[config.mk]
export PLATFORM = ihp-sg13g2
export DESIGN_NAME = alu_operand_deserializer
export DESIGN_NICKNAME = d
export VERILOG_FILES = /design/src/rtl/alu_operand_deserializer.sv
export SDC_FILE = /design/constraint.sdc
export NUM_CORES = 1
export LEC_CHECK = 0
export BUFFER_PORTS_ARGS = -buffer_cell sg13g2_buf_4
export CAP_MARGIN = 5
export CORE_MARGIN = 20
export CORE_UTILIZATION = 52
export CTS_CLUSTER_DIAMETER = 120
export CTS_CLUSTER_SIZE = 4
export DETAILED_ROUTE_END_ITERATION = 6
export PLACE_DENSITY_LB_ADDON = 0.1
export SKIP_LAST_GASP = 1
export SYNTH_ARGS = -nofsm -noshare
export SYNTH_HDL_FRONTEND = slang
export SYNTH_SLANG_ARGS = --single-unit
[constraint.sdc]
create_clock -name clk -period 1.4 [get_ports clk]
set_input_delay 0.07 -clock clk [delete_from_list [all_inputs] [get_ports clk]]
set_output_delay 0.07 -clock clk [all_outputs]
set_load 0.01 [all_outputs]
[src/rtl/alu_operand_deserializer.sv]
// Collects 1/2/4/8 frame bytes into a 64-bit ALU operand with selectable byte order
// and sign/zero extension, then offers it with its opcode on a ready/valid port.
module alu_operand_deserializer (
  input  logic        clk,
  input  logic        rst_n,
  input  logic        cmd_valid,
  output logic        cmd_ready,
  input  logic [7:0]  cmd_opcode,
  input  logic [7:0]  in_data,
  input  logic        in_valid,
  output logic        in_ready,
  input  logic        abort,
  output logic        out_valid,
  input  logic        out_ready,
  output logic [63:0] out_value,
  output logic [7:0]  out_opcode,
  output logic        aborted
);

  typedef enum logic [1:0] {
    ST_IDLE = 2'd0,
    ST_LOAD = 2'd1,
    ST_HOLD = 2'd2
  } state_e;

  state_e      state_q, state_d;
  logic [63:0] acc_q, acc_d;
  logic [7:0]  op_q, op_d;
  logic [2:0]  idx_q, idx_d;
  logic        aborted_q, aborted_d;

  logic [2:0]  last_idx;
  logic [2:0]  lane;
  logic [63:0] placed;

  function automatic logic [2:0] size_last(input logic [1:0] sz);
    case (sz)
      2'd0:    size_last = 3'd0;
      2'd1:    size_last = 3'd1;
      2'd2:    size_last = 3'd3;
      default: size_last = 3'd7;
    endcase
  endfunction

  function automatic logic [63:0] put_byte(input logic [63:0] acc, input logic [2:0] ln,
                                           input logic [7:0] b);
    logic [63:0] r;
    r = acc;
    r[{ln, 3'b000} +: 8] = b;
    return r;
  endfunction

  // Upper bits follow the top collected bit only for signed operands narrower than 64 bits.
  function automatic logic [63:0] extend(input logic [63:0] v, input logic [1:0] sz,
                                         input logic sgn);
    case (sz)
      2'd0:    extend = {{56{sgn & v[7]}},  v[7:0]};
      2'd1:    extend = {{48{sgn & v[15]}}, v[15:0]};
      2'd2:    extend = {{32{sgn & v[31]}}, v[31:0]};
      default: extend = v;
    endcase
  endfunction

  assign last_idx = size_last(op_q[7:6]);
  assign lane     = op_q[4] ? (last_idx - idx_q) : idx_q;
  assign placed   = put_byte(acc_q, lane, in_data);

  // Next-state and datapath update for the IDLE/LOAD/HOLD sequence.
  always_comb begin
    state_d   = state_q;
    acc_d     = acc_q;
    op_d      = op_q;
    idx_d     = idx_q;
    aborted_d = 1'b0;
    case (state_q)
      ST_IDLE: begin
        if (cmd_valid) begin
          op_d    = cmd_opcode;
          acc_d   = 64'd0;
          idx_d   = 3'd0;
          state_d = ST_LOAD;
        end else begin
          state_d = ST_IDLE;
        end
      end
      ST_LOAD: begin
        if (abort) begin
          idx_d     = 3'd0;
          aborted_d = 1'b1;
          state_d   = ST_IDLE;
        end else if (in_valid) begin
          if (idx_q == last_idx) begin
            acc_d   = extend(placed, op_q[7:6], op_q[5]);
            idx_d   = 3'd0;
            state_d = ST_HOLD;
          end else begin
            acc_d   = placed;
            idx_d   = idx_q + 3'd1;
          end
        end else begin
          state_d = ST_LOAD;
        end
      end
      ST_HOLD: begin
        if (out_ready) begin
          state_d = ST_IDLE;
        end else begin
          state_d = ST_HOLD;
        end
      end
      default: begin
        state_d = ST_IDLE;
      end
    endcase
  end

  // State and datapath registers with synchronous active-low reset.
  always_ff @(posedge clk) begin
    if (!rst_n) begin
      state_q   <= ST_IDLE;
      acc_q     <= 64'd0;
      op_q      <= 8'd0;
      idx_q     <= 3'd0;
      aborted_q <= 1'b0;
    end else begin
      state_q   <= state_d;
      acc_q     <= acc_d;
      op_q      <= op_d;
      idx_q     <= idx_d;
      aborted_q <= aborted_d;
    end
  end

  assign cmd_ready  = (state_q == ST_IDLE);
  assign in_ready   = (state_q == ST_LOAD);
  assign out_valid  = (state_q == ST_HOLD);
  assign out_value  = acc_q;
  assign out_opcode = op_q;
  assign aborted    = aborted_q;

endmodule
Word level (Yosys, flattened, before mapping)
Index checks and enable logic that the tools add are counted.
{"block": "totals", "regBits": 78, "in_bits": 22, "output_inout_bits": 76}
{"block": "classes", "add_sub_neg": 3, "n_eq_ne": 10, "n_shift": 2, "muxes": 21, "bitwise": 3, "n_reduce_logical": 7}
{"operator": "$mux W64", "count": 4}
{"operator": "$pmux W64 S3", "count": 1}
{"operator": "$pmux W64 S2", "count": 1}
{"operator": "$bwmux W64", "count": 1}
{"operator": "$shift A8 B8 Y64 const A", "count": 1}
{"operator": "$shiftx A8 B8 Y64", "count": 1}
{"operator": "$mux W3", "count": 5}
{"operator": "$pmux W3 S3", "count": 1}
{"operator": "$mux W2", "count": 4}
{"operator": "$neg A6 Y8", "count": 1}
{"operator": "$ne A2 B2 Y1 const B", "count": 3}
{"operator": "$pmux W2 S3", "count": 1}
{"operator": "$pmux W3 S2", "count": 1}
{"operator": "$eq A2 B1 Y1 const B", "count": 2}
{"operator": "$eq A2 B2 Y1 const B", "count": 2}
{"operator": "$logic_not A2 Y1", "count": 2}
{"operator": "$ne A4 B2 Y1 const B", "count": 1}
{"operator": "$reduce_and A2 Y1", "count": 2}
{"operator": "$reduce_and A4 Y1", "count": 1}
{"operator": "$add A3 B1 Y3 const B", "count": 1}
{"operator": "$and A1 B1 Y1", "count": 3}
{"operator": "$eq A3 B3 Y1", "count": 1}
{"operator": "$ne A3 B2 Y1 const B", "count": 1}
{"operator": "$reduce_and A3 Y1", "count": 1}
{"operator": "3 further kinds", "count": 4}

Logic depth before layout (Yosys ltp)
Gate-level depths: netlist (run 1).
{"block": "depth", "word_depth": 13, "ltp_mapped": 12, "mapped_depth_nobuf": 7}

Worst setup path after synthesis (run 1)
OpenSTA, ideal clock, no wires.
{"block": "synth_path", "kind": "reg-to-reg", "startpoint": "register op_q[6] (netlist: out_opcode[6])", "endpoint": "register acc_q[32] (netlist: out_value[32])", "setup_ns": 0.121, "t_arrival_ns": 1.478, "required_ns": 1.279, "setup_slack_ns": -0.198, "path_stages_with_launch": 12, "n_path_buf": 4, "period_less_slack_ns": 1.598, "cell_sequence": "dfrbpq_1 -> buf_8 -> nor2b_2 -> a22oi_1 -> a21oi_1 -> mux2_1 -> buf_2 -> mux2_1 -> a221oi_1 -> buf_8 -> buf_16 -> a21oi_2"}
{"block": "synth_between", "elab_chain_cells": 13}
{"element": "start, declared", "line_no": "28", "source": "logic [7:0] op_q, op_d;"}
{"element": "start signal, assigned", "line_no": "128", "source": "op_q <= op_d;"}
{"element": "$eq A2 B2 Y1, or another cell as far along", "line_no": "37, 56"}
{"element": "$pmux W3 S3", "line_no": "37", "source": "case (sz)"}
{"element": "$sub A3 B3 Y3", "line_no": "65", "source": "assign lane = op_q[4] ? (last_idx - idx_q) : idx_q;"}
{"element": "$mux W3", "line_no": "65"}
{"element": "$neg A6 Y8", "line_no": "49", "source": "r[{ln, 3'b000} +: 8] = b;"}
{"element": "$shiftx A8 B8 Y64 or $shift A8 B8 Y64 (tied branches)", "line_no": "49"}
{"element": "$bwmux W64", "line_no": "49"}
{"element": "$and A1 B1 Y1, on equally long branches", "line_no": "59, 57, 58"}
{"element": "$pmux W64 S3", "line_no": "56", "source": "case (sz)"}
{"element": "$mux W64 (*)", "line_no": "92", "source": "if (idx_q == last_idx) begin"}
{"element": "$mux W64 (*)", "line_no": "91", "source": "end else if (in_valid) begin"}
{"element": "$mux W64 (*)", "line_no": "87", "source": "if (abort) begin"}
{"element": "$pmux W64 S2 (*)", "line_no": "75", "source": "case (state_q)"}
{"element": "end signal, assigned", "line_no": "121", "source": "acc_q <= 64'd0;"}
{"element": "end signal, assigned", "line_no": "127", "source": "acc_q <= acc_d;"}
{"element": "end, declared", "line_no": "27", "source": "logic [63:0] acc_q, acc_d;"}
Every way passes the cells marked *; elsewhere a longest branch is shown, timed or not. The select of a mux whose other input is x is not followed.
A chain may end at the register's enable or synchronous reset.

Worst setup path after layout (run 1)
{"block": "layout_path", "startpoint": "register idx_q[2]", "endpoint": "register acc_q[45] (netlist: out_value[45])"}
{"block": "layout_between", "elab_chain_cells": 11}
{"element": "start, declared", "line_no": "29", "source": "logic [2:0] idx_q, idx_d;"}
{"element": "start signal, assigned", "line_no": "129", "source": "idx_q <= idx_d;"}
{"element": "$sub A3 B3 Y3", "line_no": "65"}
{"element": "$mux W3", "line_no": "65"}
{"element": "$neg A6 Y8", "line_no": "49"}
{"element": "$shiftx A8 B8 Y64 or $shift A8 B8 Y64 (tied branches)", "line_no": "49"}
{"element": "$bwmux W64", "line_no": "49"}
{"element": "$and A1 B1 Y1, on equally long branches", "line_no": "59, 57, 58"}
{"element": "$pmux W64 S3", "line_no": "56"}
{"element": "$mux W64 (*)", "line_no": "92"}
{"element": "$mux W64 (*)", "line_no": "91"}
{"element": "$mux W64 (*)", "line_no": "87"}
{"element": "$pmux W64 S2 (*)", "line_no": "75"}
Marked as above.

==> results.ini, run 1 <==
[logic_synthesis]
yosysMostFrequentCell = a21oi_1
synth_top_area_frac = 0.4231
yosysUniqueCellTypes = 35
syn-cell-area_sq_um = 9032
yosysWarnings = 1
ys_top_cells_by_count = a21oi_1 (87), dfrbpq_1 (78), nand2_1 (60), mux2_1 (58), buf_1 (49)
netlist_instances = 561
synth_area_per_cell_sq_um = 16.10
synth_ff_type = dfrbpq_1
seq_area_frac_synth = 0.4231
synth_seq_cells = 78
yosysTopAreaCell = dfrbpq_1
yosys-top-cells-area = dfrbpq_1 (42%), mux2_1 (12%), a21oi_1 (8.7%), a21oi_2 (4.8%), nand2_1 (4.8%)

[outcome]
status = complete, but fails checks
violations = fanout limit, setup timing

[global_routing]
antenna_found_initial = 0
grt-ovfl-total = 0
grt_max_degree = 17
grt_pass1_wl_mm = 33.86
first_global_vias = 4918
gr-usage-all-layers = 0.1013

[floorplanning]
fp.dieArea_sq_um = 29510
nWellTaps = 0
die_h_um = 171.8
core_sq_um = 16900
start_util = 0.5343
die_w_um = 171.8
ios = 98
rows = 34

[power]
power_frac_clock = 0.304
switchingPower_uw = 1022
intPower_uw = 4341
swShare = 0.1906
seq_power_share = 0.584
powerDensity_nw_per_um2 = 431.2
ir_drop_v = 0.01344
leakagePower_uw = 0.3787
p_comb_frac = 0.112

[finish]
num_antenna_cells = 0
area_delta_synth_final_pct = 37.71
nNetsFinal = 855
final_layout_size_suffix_gt1_frac = 0.2541
design_area_sq_um = 12440

[routing]
routed_wl_mm = 22.06
firstDrtPassIters = 4
wl_per_cell_um = 26.08
antenna_left = 0
drtIter0Drc = 340
via_per_inst = 5.762
dr_total_vias = 4875
drc = 0

[timing]
rsz0062_at_grt = true
finalMaxSlewViolations = 0
finalSetupViolations = 44
post-route-min-period_ns = 1.495
relSlewSlack = 0.8976
skew_ns = 0.003953
fin_hold_ws_ns = 0.02221
hold_violations = 0
worst_slack_ns = -0.09468
worstMarginPinSlew_ns = 0.2568
fmax_mhz = 669.0
drv_fanout = 1
post-route-period-util = 1.068

[critical_path]
worstPathMaxFanout = 8
cp_data_required_time_ns = 1.61
cp.arrival_ns = 1.71
critPathKind = flop to flop
setup.worst_path.end_class = flop
start_kind = flop

[placed_design]
dpl_cell_area_sq_um = 11370
post-place-ws_ns = -0.08243
portBuffers = 97
hpwl_mm = 16.16
routabilityCongestion = 0.5210

[clock_network]
cts_num_sinks = 78
clock_latency_ns = 0.33
cts_max_path_buffers = 2
htreeDepth = 4
cts_buffers = 17
path_clk_slew_ns = 0.04
cts_tree = done
cts_root_buf = buf_4

[run]
maxCapViolCount = 0

[min_path]
hold_path.class = input port to flop

==> cell families after synthesis <==
logic type             after synthesis  share of synthesized area
other                                1                  0.0008036
buffers and inverters               77                    0.08658
AO/OA/AOI/OAI                      157                     0.1890
flip-flops                          78                     0.4231
multiplexers                        58                     0.1165
AND/OR/NAND/NOR                    189                     0.1824
XOR/XNOR                             1                   0.001607
==> state kept, by name, indices dropped and copies added, names as in the netlist <==
register / count
out_value: 64
out_opcode: 8
idx_q: 3
state_q: 2
aborted: 1
==> metal layers <==
layer | track usage | wire length, um
Metal5 | 0 | 0
Metal4 | 0.006880 | 1299
Metal3 | 0.1549 | 9233
Metal2 | 0.2558 | 11530
==> power by group through the flow <==
| stage | registers [uW] | clock network [uW] | logic [uW] |
|---|---|---|---|
| floorplan | 3160 | 0 | 297 |
| global placement | 3160 | 0 | 522 |
| detailed placement | 3160 | 0 | 535 |
| CTS | 3130 | 1650 | 577 |
| global route | 3140 | 1740 | 655 |
| finish | 3130 | 1630 | 603 |
==> worst max-delay path: stages (launching register included) <==
cell      delay, ns
dfrbpq_1       0.23
buf_1          0.13
nor2_2         0.06
nand4_1        0.05
o21ai_1        0.07
nor3_2         0.13
mux2_1         0.19
a221oi_1       0.22
buf_8          0.16
buf_16         0.09
a21oi_2        0.05
==> layout make-up <==
class / instances / area [sq um]
multi-input combinational: 405 / 4507
fill: 757 / 4465
sequential: 78 / 3828
timing repair buffer: 242 / 2976
tie: 78 / 566.1
clock buffer: 30 / 486.3
inverter: 11 / 63.50
clock inverter: 2 / 10.89
==> path summary, 6_finish.rpt <==
path / start / to / slack [ns] / depth (start not counted)
worst max-delay path: idx_q[2]$_SDFFE_PN0P_ / out_value[45]$_SDFFE_PN0P_ / -0.09 / 10
worst min-delay path: cmd_valid / state_q[0]$_SDFFE_PN0P_ / 0.02 / 4
worst max register to register: idx_q[2]$_SDFFE_PN0P_ / out_value[45]$_SDFFE_PN0P_ / -0.09 / 10
worst min register to register: out_opcode[2]$_SDFFE_PN0P_ / out_opcode[2]$_SDFFE_PN0P_ / 0.31 / 2
==> layout by cell type, fill, tap and decap left out, types with 2 or more instances in the layout <==
| cell | count |
|---|---|
| nor4_1 | 3 |
| a221oi_1 | 19 |
| dlygate4sd3_1 | 19 |
| nand4_1 | 2 |
| o21ai_1 | 13 |
| nor3_1 | 27 |
| nand3_1 | 21 |
| nor4_2 | 2 |
| tiehi | 78 |
| dfrbpq_2 | 4 |
| nor3_2 | 2 |
| and2_1 | 5 |
| buf_2 | 21 |
| a21oi_1 | 83 |
| nor2b_1 | 9 |
| nand2_1 | 50 |
| buf_16 | 3 |
| buf_8 | 25 |
| inv_1 | 11 |
| nor2b_2 | 3 |
| buf_1 | 100 |
| nand3b_1 | 2 |
| buf_4 | 104 |
| nand2_2 | 11 |
| nor2_1 | 12 |
| dfrbpq_1 | 74 |
| nand2b_1 | 33 |
| and3_1 | 2 |
| mux2_1 | 58 |
| inv_2 | 2 |
| nor2_2 | 2 |
| a21oi_2 | 34 |
| a22oi_1 | 7 |
==> through the flow <==
step,cells,power (uW),TNS [ns],util
2_1_floorplan,638,3458,-3.885,-
3_3_place_gp,783,3683,-0.7709,0.6726
3_5_place_dp,783,3698,-2.679,0.6726
4_1_cts,838,5361,-2.180,0.7256
5_1_grt,846,5526,-7.270,0.7358
6_report,846,5364,-3.017,0.7358
==> repair_timing <==
action                     in CTS  in global routing
setup buffers                   4                  9
hold endpoints to repair       21                  0
gates resized for setup        12                 27
pin swaps                      20                 26
hold buffers                   19                  0
setup endpoints to repair      51                 66
Note: power is estimated with default switching activity, not from simulation.
==> run 2, diff against run 1 <==
- CORE_UTILIZATION: 52 -> 45
==> run 2 against run 1 <==
- the flow still finishes with violations (fanout limit, setup timing)
- sequential power hardly changed
- first-iteration DRC count is 24% lower
- global-route usage is 1.3 points lower
- register-to-register slack lost 0.03 ns
- clock power increased by 59%
- total power is 18% higher
- core utilization down 6.6 points
- hold slack got worse by 0.0047 ns
- clock skew grew 0.0088 ns
- sequential cell count unchanged
- cell area is 3.5% higher
- largest power group unchanged
==> results.ini, run 2 (same netlist as run 1, synthesis figures left out) <==
[floorplanning]
die_h_um = 181.7  ; +5.8%
ios = 98  ; unchanged
fp.dieArea_sq_um = 33010  ; +12%
core_sq_um = 19200  ; +14%
rows = 36  ; +5.9%
nWellTaps = 0  ; unchanged
start_util = 0.4703  ; -0.06402
die_w_um = 181.7  ; +5.8%

[finish]
final_cell_mix = buf_4 (104), buf_1 (95), a21oi_1 (84), tiehi (78), dfrbpq_1 (73)
nNetsFinal = 859  ; +0.47%
design_area_sq_um = 12870  ; +3.5%
final_common_cell = buf_4
utilization = 0.6702  ; -0.06567
largest_reg_flops = 64  ; unchanged
nFillCells = 947  ; +25%
num_antenna_cells = 0  ; unchanged
regArea_sq_um = 3830  ; about the same
area_delta_synth_final_pct = 42.49
multi_input_area_sq_um = 4496  ; -0.24%
final_layout_size_suffix_gt1_frac = 0.2694  ; +0.01527

[clock_network]
cts_tree = done
cts_num_sinks = 78  ; unchanged
cts_max_path_buffers = 2  ; unchanged
cts_root_buf = buf_8
clock_latency_ns = 0.30  ; -0.03 ns
cts_buffers = 17  ; unchanged
path_clk_slew_ns = 0.03  ; about the same
htreeDepth = 4  ; unchanged

[timing]
rsz0062_at_grt = true
relSlewSlack = 0.9100  ; +0.01247
finalMaxSlewViolations = 0  ; unchanged
post-route-min-period_ns = 1.522  ; +0.02693 ns
fmax_mhz = 657.2  ; -1.8%
skew_ns = 0.01278  ; +0.008830 ns
finalSetupViolations = 48  ; +9.1%
post-route-period-util = 1.087  ; +0.01924
worst_slack_ns = -0.1216  ; -0.02693 ns
worstMarginPinSlew_ns = 0.2256  ; -0.03127 ns
hold_violations = 0  ; unchanged
drv_fanout = 1  ; unchanged
fin_hold_ws_ns = 0.01748  ; -0.004733 ns

[critical_path]
cp.arrival_ns = 1.70  ; about the same
critPathKind = flop to flop
rr_endpoint = out_value[47]$_SDFFE_PN0P_
rr_worst_depth = 10  ; unchanged
start_kind = flop
cp_data_required_time_ns = 1.58  ; -0.03 ns
crit_path_end = out_value[47]$_SDFFE_PN0P_
regToRegSetupSlack_ns = -0.12  ; -0.03 ns
setup.worst_path.end_class = flop
worstPathMaxFanout = 8  ; unchanged
r2r_start = out_opcode[7]$_SDFFE_PN0P_
critPathLaunch = out_opcode[7]$_SDFFE_PN0P_

[power]
leakagePower_uw = 0.4992  ; +32%
powerDensity_nw_per_um2 = 491.1  ; +14%
ir_drop_v = 0.005891  ; -56%
p_total_uw = 6320  ; +18%

[routing]
routed_wl_mm = 21.82  ; -1.1%
antenna_left = 0  ; unchanged
wl_per_cell_um = 25.67  ; -1.5%
drc = 0  ; unchanged
dr_total_vias = 4933  ; +1.2%
drtIter0Drc = 257  ; -24%
firstDrtPassIters = 4  ; unchanged
via_per_inst = 5.804  ; +0.71%

[min_path]
hold_path.class = input port to flop
min_path_cells = 4  ; unchanged

[global_routing]
globalRoute.busiestLayer = Metal2
use_metal2 = 0.2214  ; -0.03444
antenna_found_initial = 0  ; unchanged
grt-ovfl-total = 0  ; unchanged
grt_use_metal3 = 0.1380  ; -0.01693
first_global_vias = 4933  ; +0.31%
metal4_usage = 0.001757  ; -0.005123
grt_pass1_wl_mm = 33.47  ; -1.2%
grt_max_degree = 17  ; unchanged
gr-usage-all-layers = 0.08785  ; -0.01345

[placed_design]
hpwl_mm = 16.38  ; +1.4%
post-place-ws_ns = -0.1389  ; -0.05650 ns
dpl_cell_area_sq_um = 11450  ; +0.70%
portBuffers = 97  ; unchanged
routabilityCongestion = 0.5213  ; about the same

[outcome]
status = complete, but fails checks
violations = fanout limit, setup timing

[run]
maxCapViolCount = 0  ; unchanged

-- run 2: routing by layer --
| metal | vias to the layer above | wire [um] |
|---|---|---|
| Metal1 | 2525 | - |
| Metal2 | 2273 | 11530 |
| Metal3 | 135 | 9526 |
| Metal4 | 0 | 765 |
| Metal5 | - | 0 |
-- run 2: worst max-delay path: stages, from the launching register on --
cell,delay (ns)
dfrbpq_2,0.21
buf_8,0.09
nor2b_1,0.08
a22oi_1,0.09
a21oi_2,0.09
mux2_1,0.14
mux2_1,0.19
a221oi_1,0.21
buf_8,0.16
buf_8,0.10
a21oi_2,0.05
-- run 2: through the flow --
step           setup TNS [ns]  std cells
2_1_floorplan          -3.885        638
3_3_place_gp           -3.154        793
3_5_place_dp           -4.881        793
4_1_cts                -2.362        839
5_1_grt                -8.337        850
6_report               -4.001        850
-- run 2: how the worst min path moves through the flow --
stage | startpoint | end | slack, ns
finish | out_ready | state_q[1]$_SDFFE_PN0P_ | 0.02
floorplan | abort | aborted$_SDFF_PN0_ | 0.16
detailed placement | cmd_opcode[1] | out_opcode[1]$_SDFFE_PN0P_ | 0.25
CTS | out_ready | state_q[1]$_SDFFE_PN0P_ | 0.008
global route | out_ready | state_q[1]$_SDFFE_PN0P_ | 0.02
global placement | cmd_opcode[1] | out_opcode[1]$_SDFFE_PN0P_ | 0.24
-- run 2: timing repair --
item / in CTS / in global routing
setup buffers: 4 / 12
hold endpoints to repair: 13 / 0
gates cloned: 0 / 0
pin swaps: 2 / 38
endpoints found under the setup margin: 56 / 64
hold buffers: 10 / 0
resized for setup: 15 / 44
-- run 2: final cells by class --
type	count	share of cell area
Clock buffer	30	0.06556
Clock inverter	2	0.0008459
Inverter	11	0.004652
Multi-Input combinational cell	405	0.3494
Sequential cell	78	0.2976
Tie cell	78	0.04399
Timing Repair Buffer	246	0.2380
-- run 2: where the power goes --
group / total [uW] / switching (uW) / internal (uW)
Clock: 2590 / 768 / 1820
Sequential: 3140 / 37.9 / 3100
Combinational: 596 / 317 / 279
==> run 3, diff against run 2 <==
- CORE_UTILIZATION: 45 -> 29
- HOLD_SLACK_MARGIN: default -> 0.02
==> run 3 against run 2 <==
- the run still ends with fanout limit, setup timing unresolved
- total power grew 0.54%
- clock power hardly changed
- cell count decreased by 0.59%
- non-clock buffer count is 5 lower
- first-iteration DRC count grew 0.39%
- largest power group unchanged
==> results.ini, run 3 (same netlist as run 1, synthesis figures left out) <==
[finish]
nNetsFinal = 854  ; -0.58%
final_cell_mix = buf_4 (102), buf_1 (91), a21oi_1 (84), tiehi (78), dfrbpq_1 (72)
design_area_sq_um = 12760  ; -0.83%
largest_reg_flops = 64  ; unchanged
num_antenna_cells = 0  ; unchanged
area_delta_synth_final_pct = 41.30
final_layout_size_suffix_gt1_frac = 0.2651  ; -0.004323
final_common_cell = buf_4

[timing]
fmax_mhz = 704.4  ; +7.2%
worst_slack_ns = -0.01961  ; +0.1020 ns
relSlewSlack = 0.9205  ; +0.01049
hold_violations = 0  ; unchanged
worstMarginPinSlew_ns = 0.1993  ; -0.02629 ns
finalMaxSlewViolations = 0  ; unchanged
drv_fanout = 1  ; unchanged
post-route-period-util = 1.014  ; -0.07286
rsz0062_at_grt = true
post-route-min-period_ns = 1.420  ; -0.1020 ns
fin_tns_setup_ns = -0.4046  ; +3.596 ns
skew_ns = 0.003247  ; -0.009536 ns
finalSetupViolations = 32  ; -33%

[power]
swShare = 0.1818  ; +0.004145
p_total_uw = 6354  ; +0.54%
power_frac_clock = 0.411  ; +0.002
ir_drop_v = 0.005769  ; -2.1%
seq_power_share = 0.494  ; -0.003
switchingPower_uw = 1155  ; +2.9%
p_comb_frac = 0.095  ; about the same
powerDensity_nw_per_um2 = 497.9  ; +1.4%
leakagePower_uw = 1.168  ; +130%
intPower_uw = 5197  ; about the same

[critical_path]
start_kind = flop
cp.arrival_ns = 1.60  ; -0.10 ns
critPathKind = flop to flop
worstPathMaxFanout = 8  ; unchanged
cp_data_required_time_ns = 1.58  ; about the same
setup.worst_path.end_class = flop

[clock_network]
clock_latency_ns = 0.30  ; about the same
path_clk_slew_ns = 0.03  ; about the same
cts_num_sinks = 78  ; unchanged
cts_tree = done
cts_max_path_buffers = 2  ; unchanged
cts_root_buf = buf_8
htreeDepth = 4  ; unchanged
cts_buffers = 17  ; unchanged

[routing]
antenna_left = 0  ; unchanged
routed_wl_mm = 23.80  ; +9.1%
drc = 0  ; unchanged
firstDrtPassIters = 4  ; unchanged
drtIter0Drc = 258  ; +0.39%
via_per_inst = 5.656  ; -2.5%
wl_per_cell_um = 28.17  ; +9.7%
dr_total_vias = 4779  ; -3.1%

[floorplanning]
rows = 45  ; +25%
nWellTaps = 0  ; unchanged
fp.dieArea_sq_um = 46860  ; +42%
start_util = 0.3014  ; -0.1689
die_h_um = 216.5  ; +19%
ios = 98  ; unchanged
die_w_um = 216.5  ; +19%
core_sq_um = 29960  ; +56%

[placed_design]
portBuffers = 97  ; unchanged
dpl_cell_area_sq_um = 11410  ; -0.38%
routabilityCongestion = 0.5491  ; +5.3%
hpwl_mm = 18.22  ; +11%

[global_routing]
gr-usage-all-layers = 0.06887  ; -0.01897
grt_pass1_wl_mm = 36.54  ; +9.2%
first_global_vias = 4910  ; -0.47%
grt_max_degree = 17  ; unchanged
grt-ovfl-total = 0  ; unchanged
antenna_found_initial = 0  ; unchanged

[min_path]
hold_path.class = input port to flop

[outcome]
violations = fanout limit, setup timing
status = complete, but fails checks

[run]
maxCapViolCount = 0  ; unchanged

## run 3: layout make-up
class	instances	area [sq um]
Clock buffer	30	843.7
Clock inverter	2	10.89
Fill cell	1850	17200
Inverter	11	59.88
Multi-Input combinational cell	405	4494
Sequential cell	78	3832
Tie cell	78	566.1
Timing Repair Buffer	241	2956
## run 3: critical path, stage by stage (launching register included)
cell and delay (ns):
dfrbpq_2 0.22, nor2b_2 0.13, buf_2 0.09, nand4_1 0.09, o21ai_1 0.08, nor3_2 0.06, mux2_1 0.14, a221oi_1 0.15
buf_4 0.17, buf_8 0.10, a21oi_2 0.05
## run 3: through the flow
stage	hold WS (ns)	cells	util	worst slack, ns
6_report	0.03655	845	0.4259	-0.01961
5_1_grt	0.02446	845	0.4259	-0.1447
4_1_cts	0.02014	840	0.4223	-0.03900
3_5_place_dp	0.2476	790	0.3806	-0.09219
3_3_place_gp	0.2427	790	0.3806	-0.06605
2_1_floorplan	0.1605	638	-	-0.1255
## run 3: path summary, 6_finish.rpt
check,startpoint,end,slack [ns],depth (start not counted)
hold / removal,in_data[1],out_value[1]$_SDFFE_PN0P_,0.04,3
setup / recovery,out_opcode[6]$_SDFFE_PN0P_,out_value[43]$_SDFFE_PN0P_,-0.02,10
hold reg to reg,out_opcode[0]$_SDFFE_PN0P_,out_opcode[0]$_SDFFE_PN0P_,0.30,2
setup reg to reg,out_opcode[6]$_SDFFE_PN0P_,out_value[43]$_SDFFE_PN0P_,-0.02,10
## run 3: what timing repair did
| action | 4_1_cts | 5_1_grt |
|---|---|---|
| gates resized for setup | 29 | 15 |
| pin swaps | 18 | 42 |
| setup endpoints to repair | 58 | 67 |
| hold endpoints to repair | 17 | 0 |
| setup buffers | 2 | 5 |
| hold buffers | 17 | 0 |
## run 3: metal layers
layer   vias up  part of all wire  GRT usage  routed length [um]
Metal1     2523                 -          -                   -
Metal3       80              0.47     0.1163               11280
Metal4        0             0.019          0                 453
Metal2     2176              0.51     0.1642               12070
Metal5        -                 0          0                   0
## run 3: power by group through the flow
stage               registers, uW  clock network, uW  logic, uW
global placement             3160                  0        543
global route                 3140               2770        664
CTS                          3140               2670        596
detailed placement           3160                  0        549
finish                       3140               2610        605
floorplan                    3160                  0        297
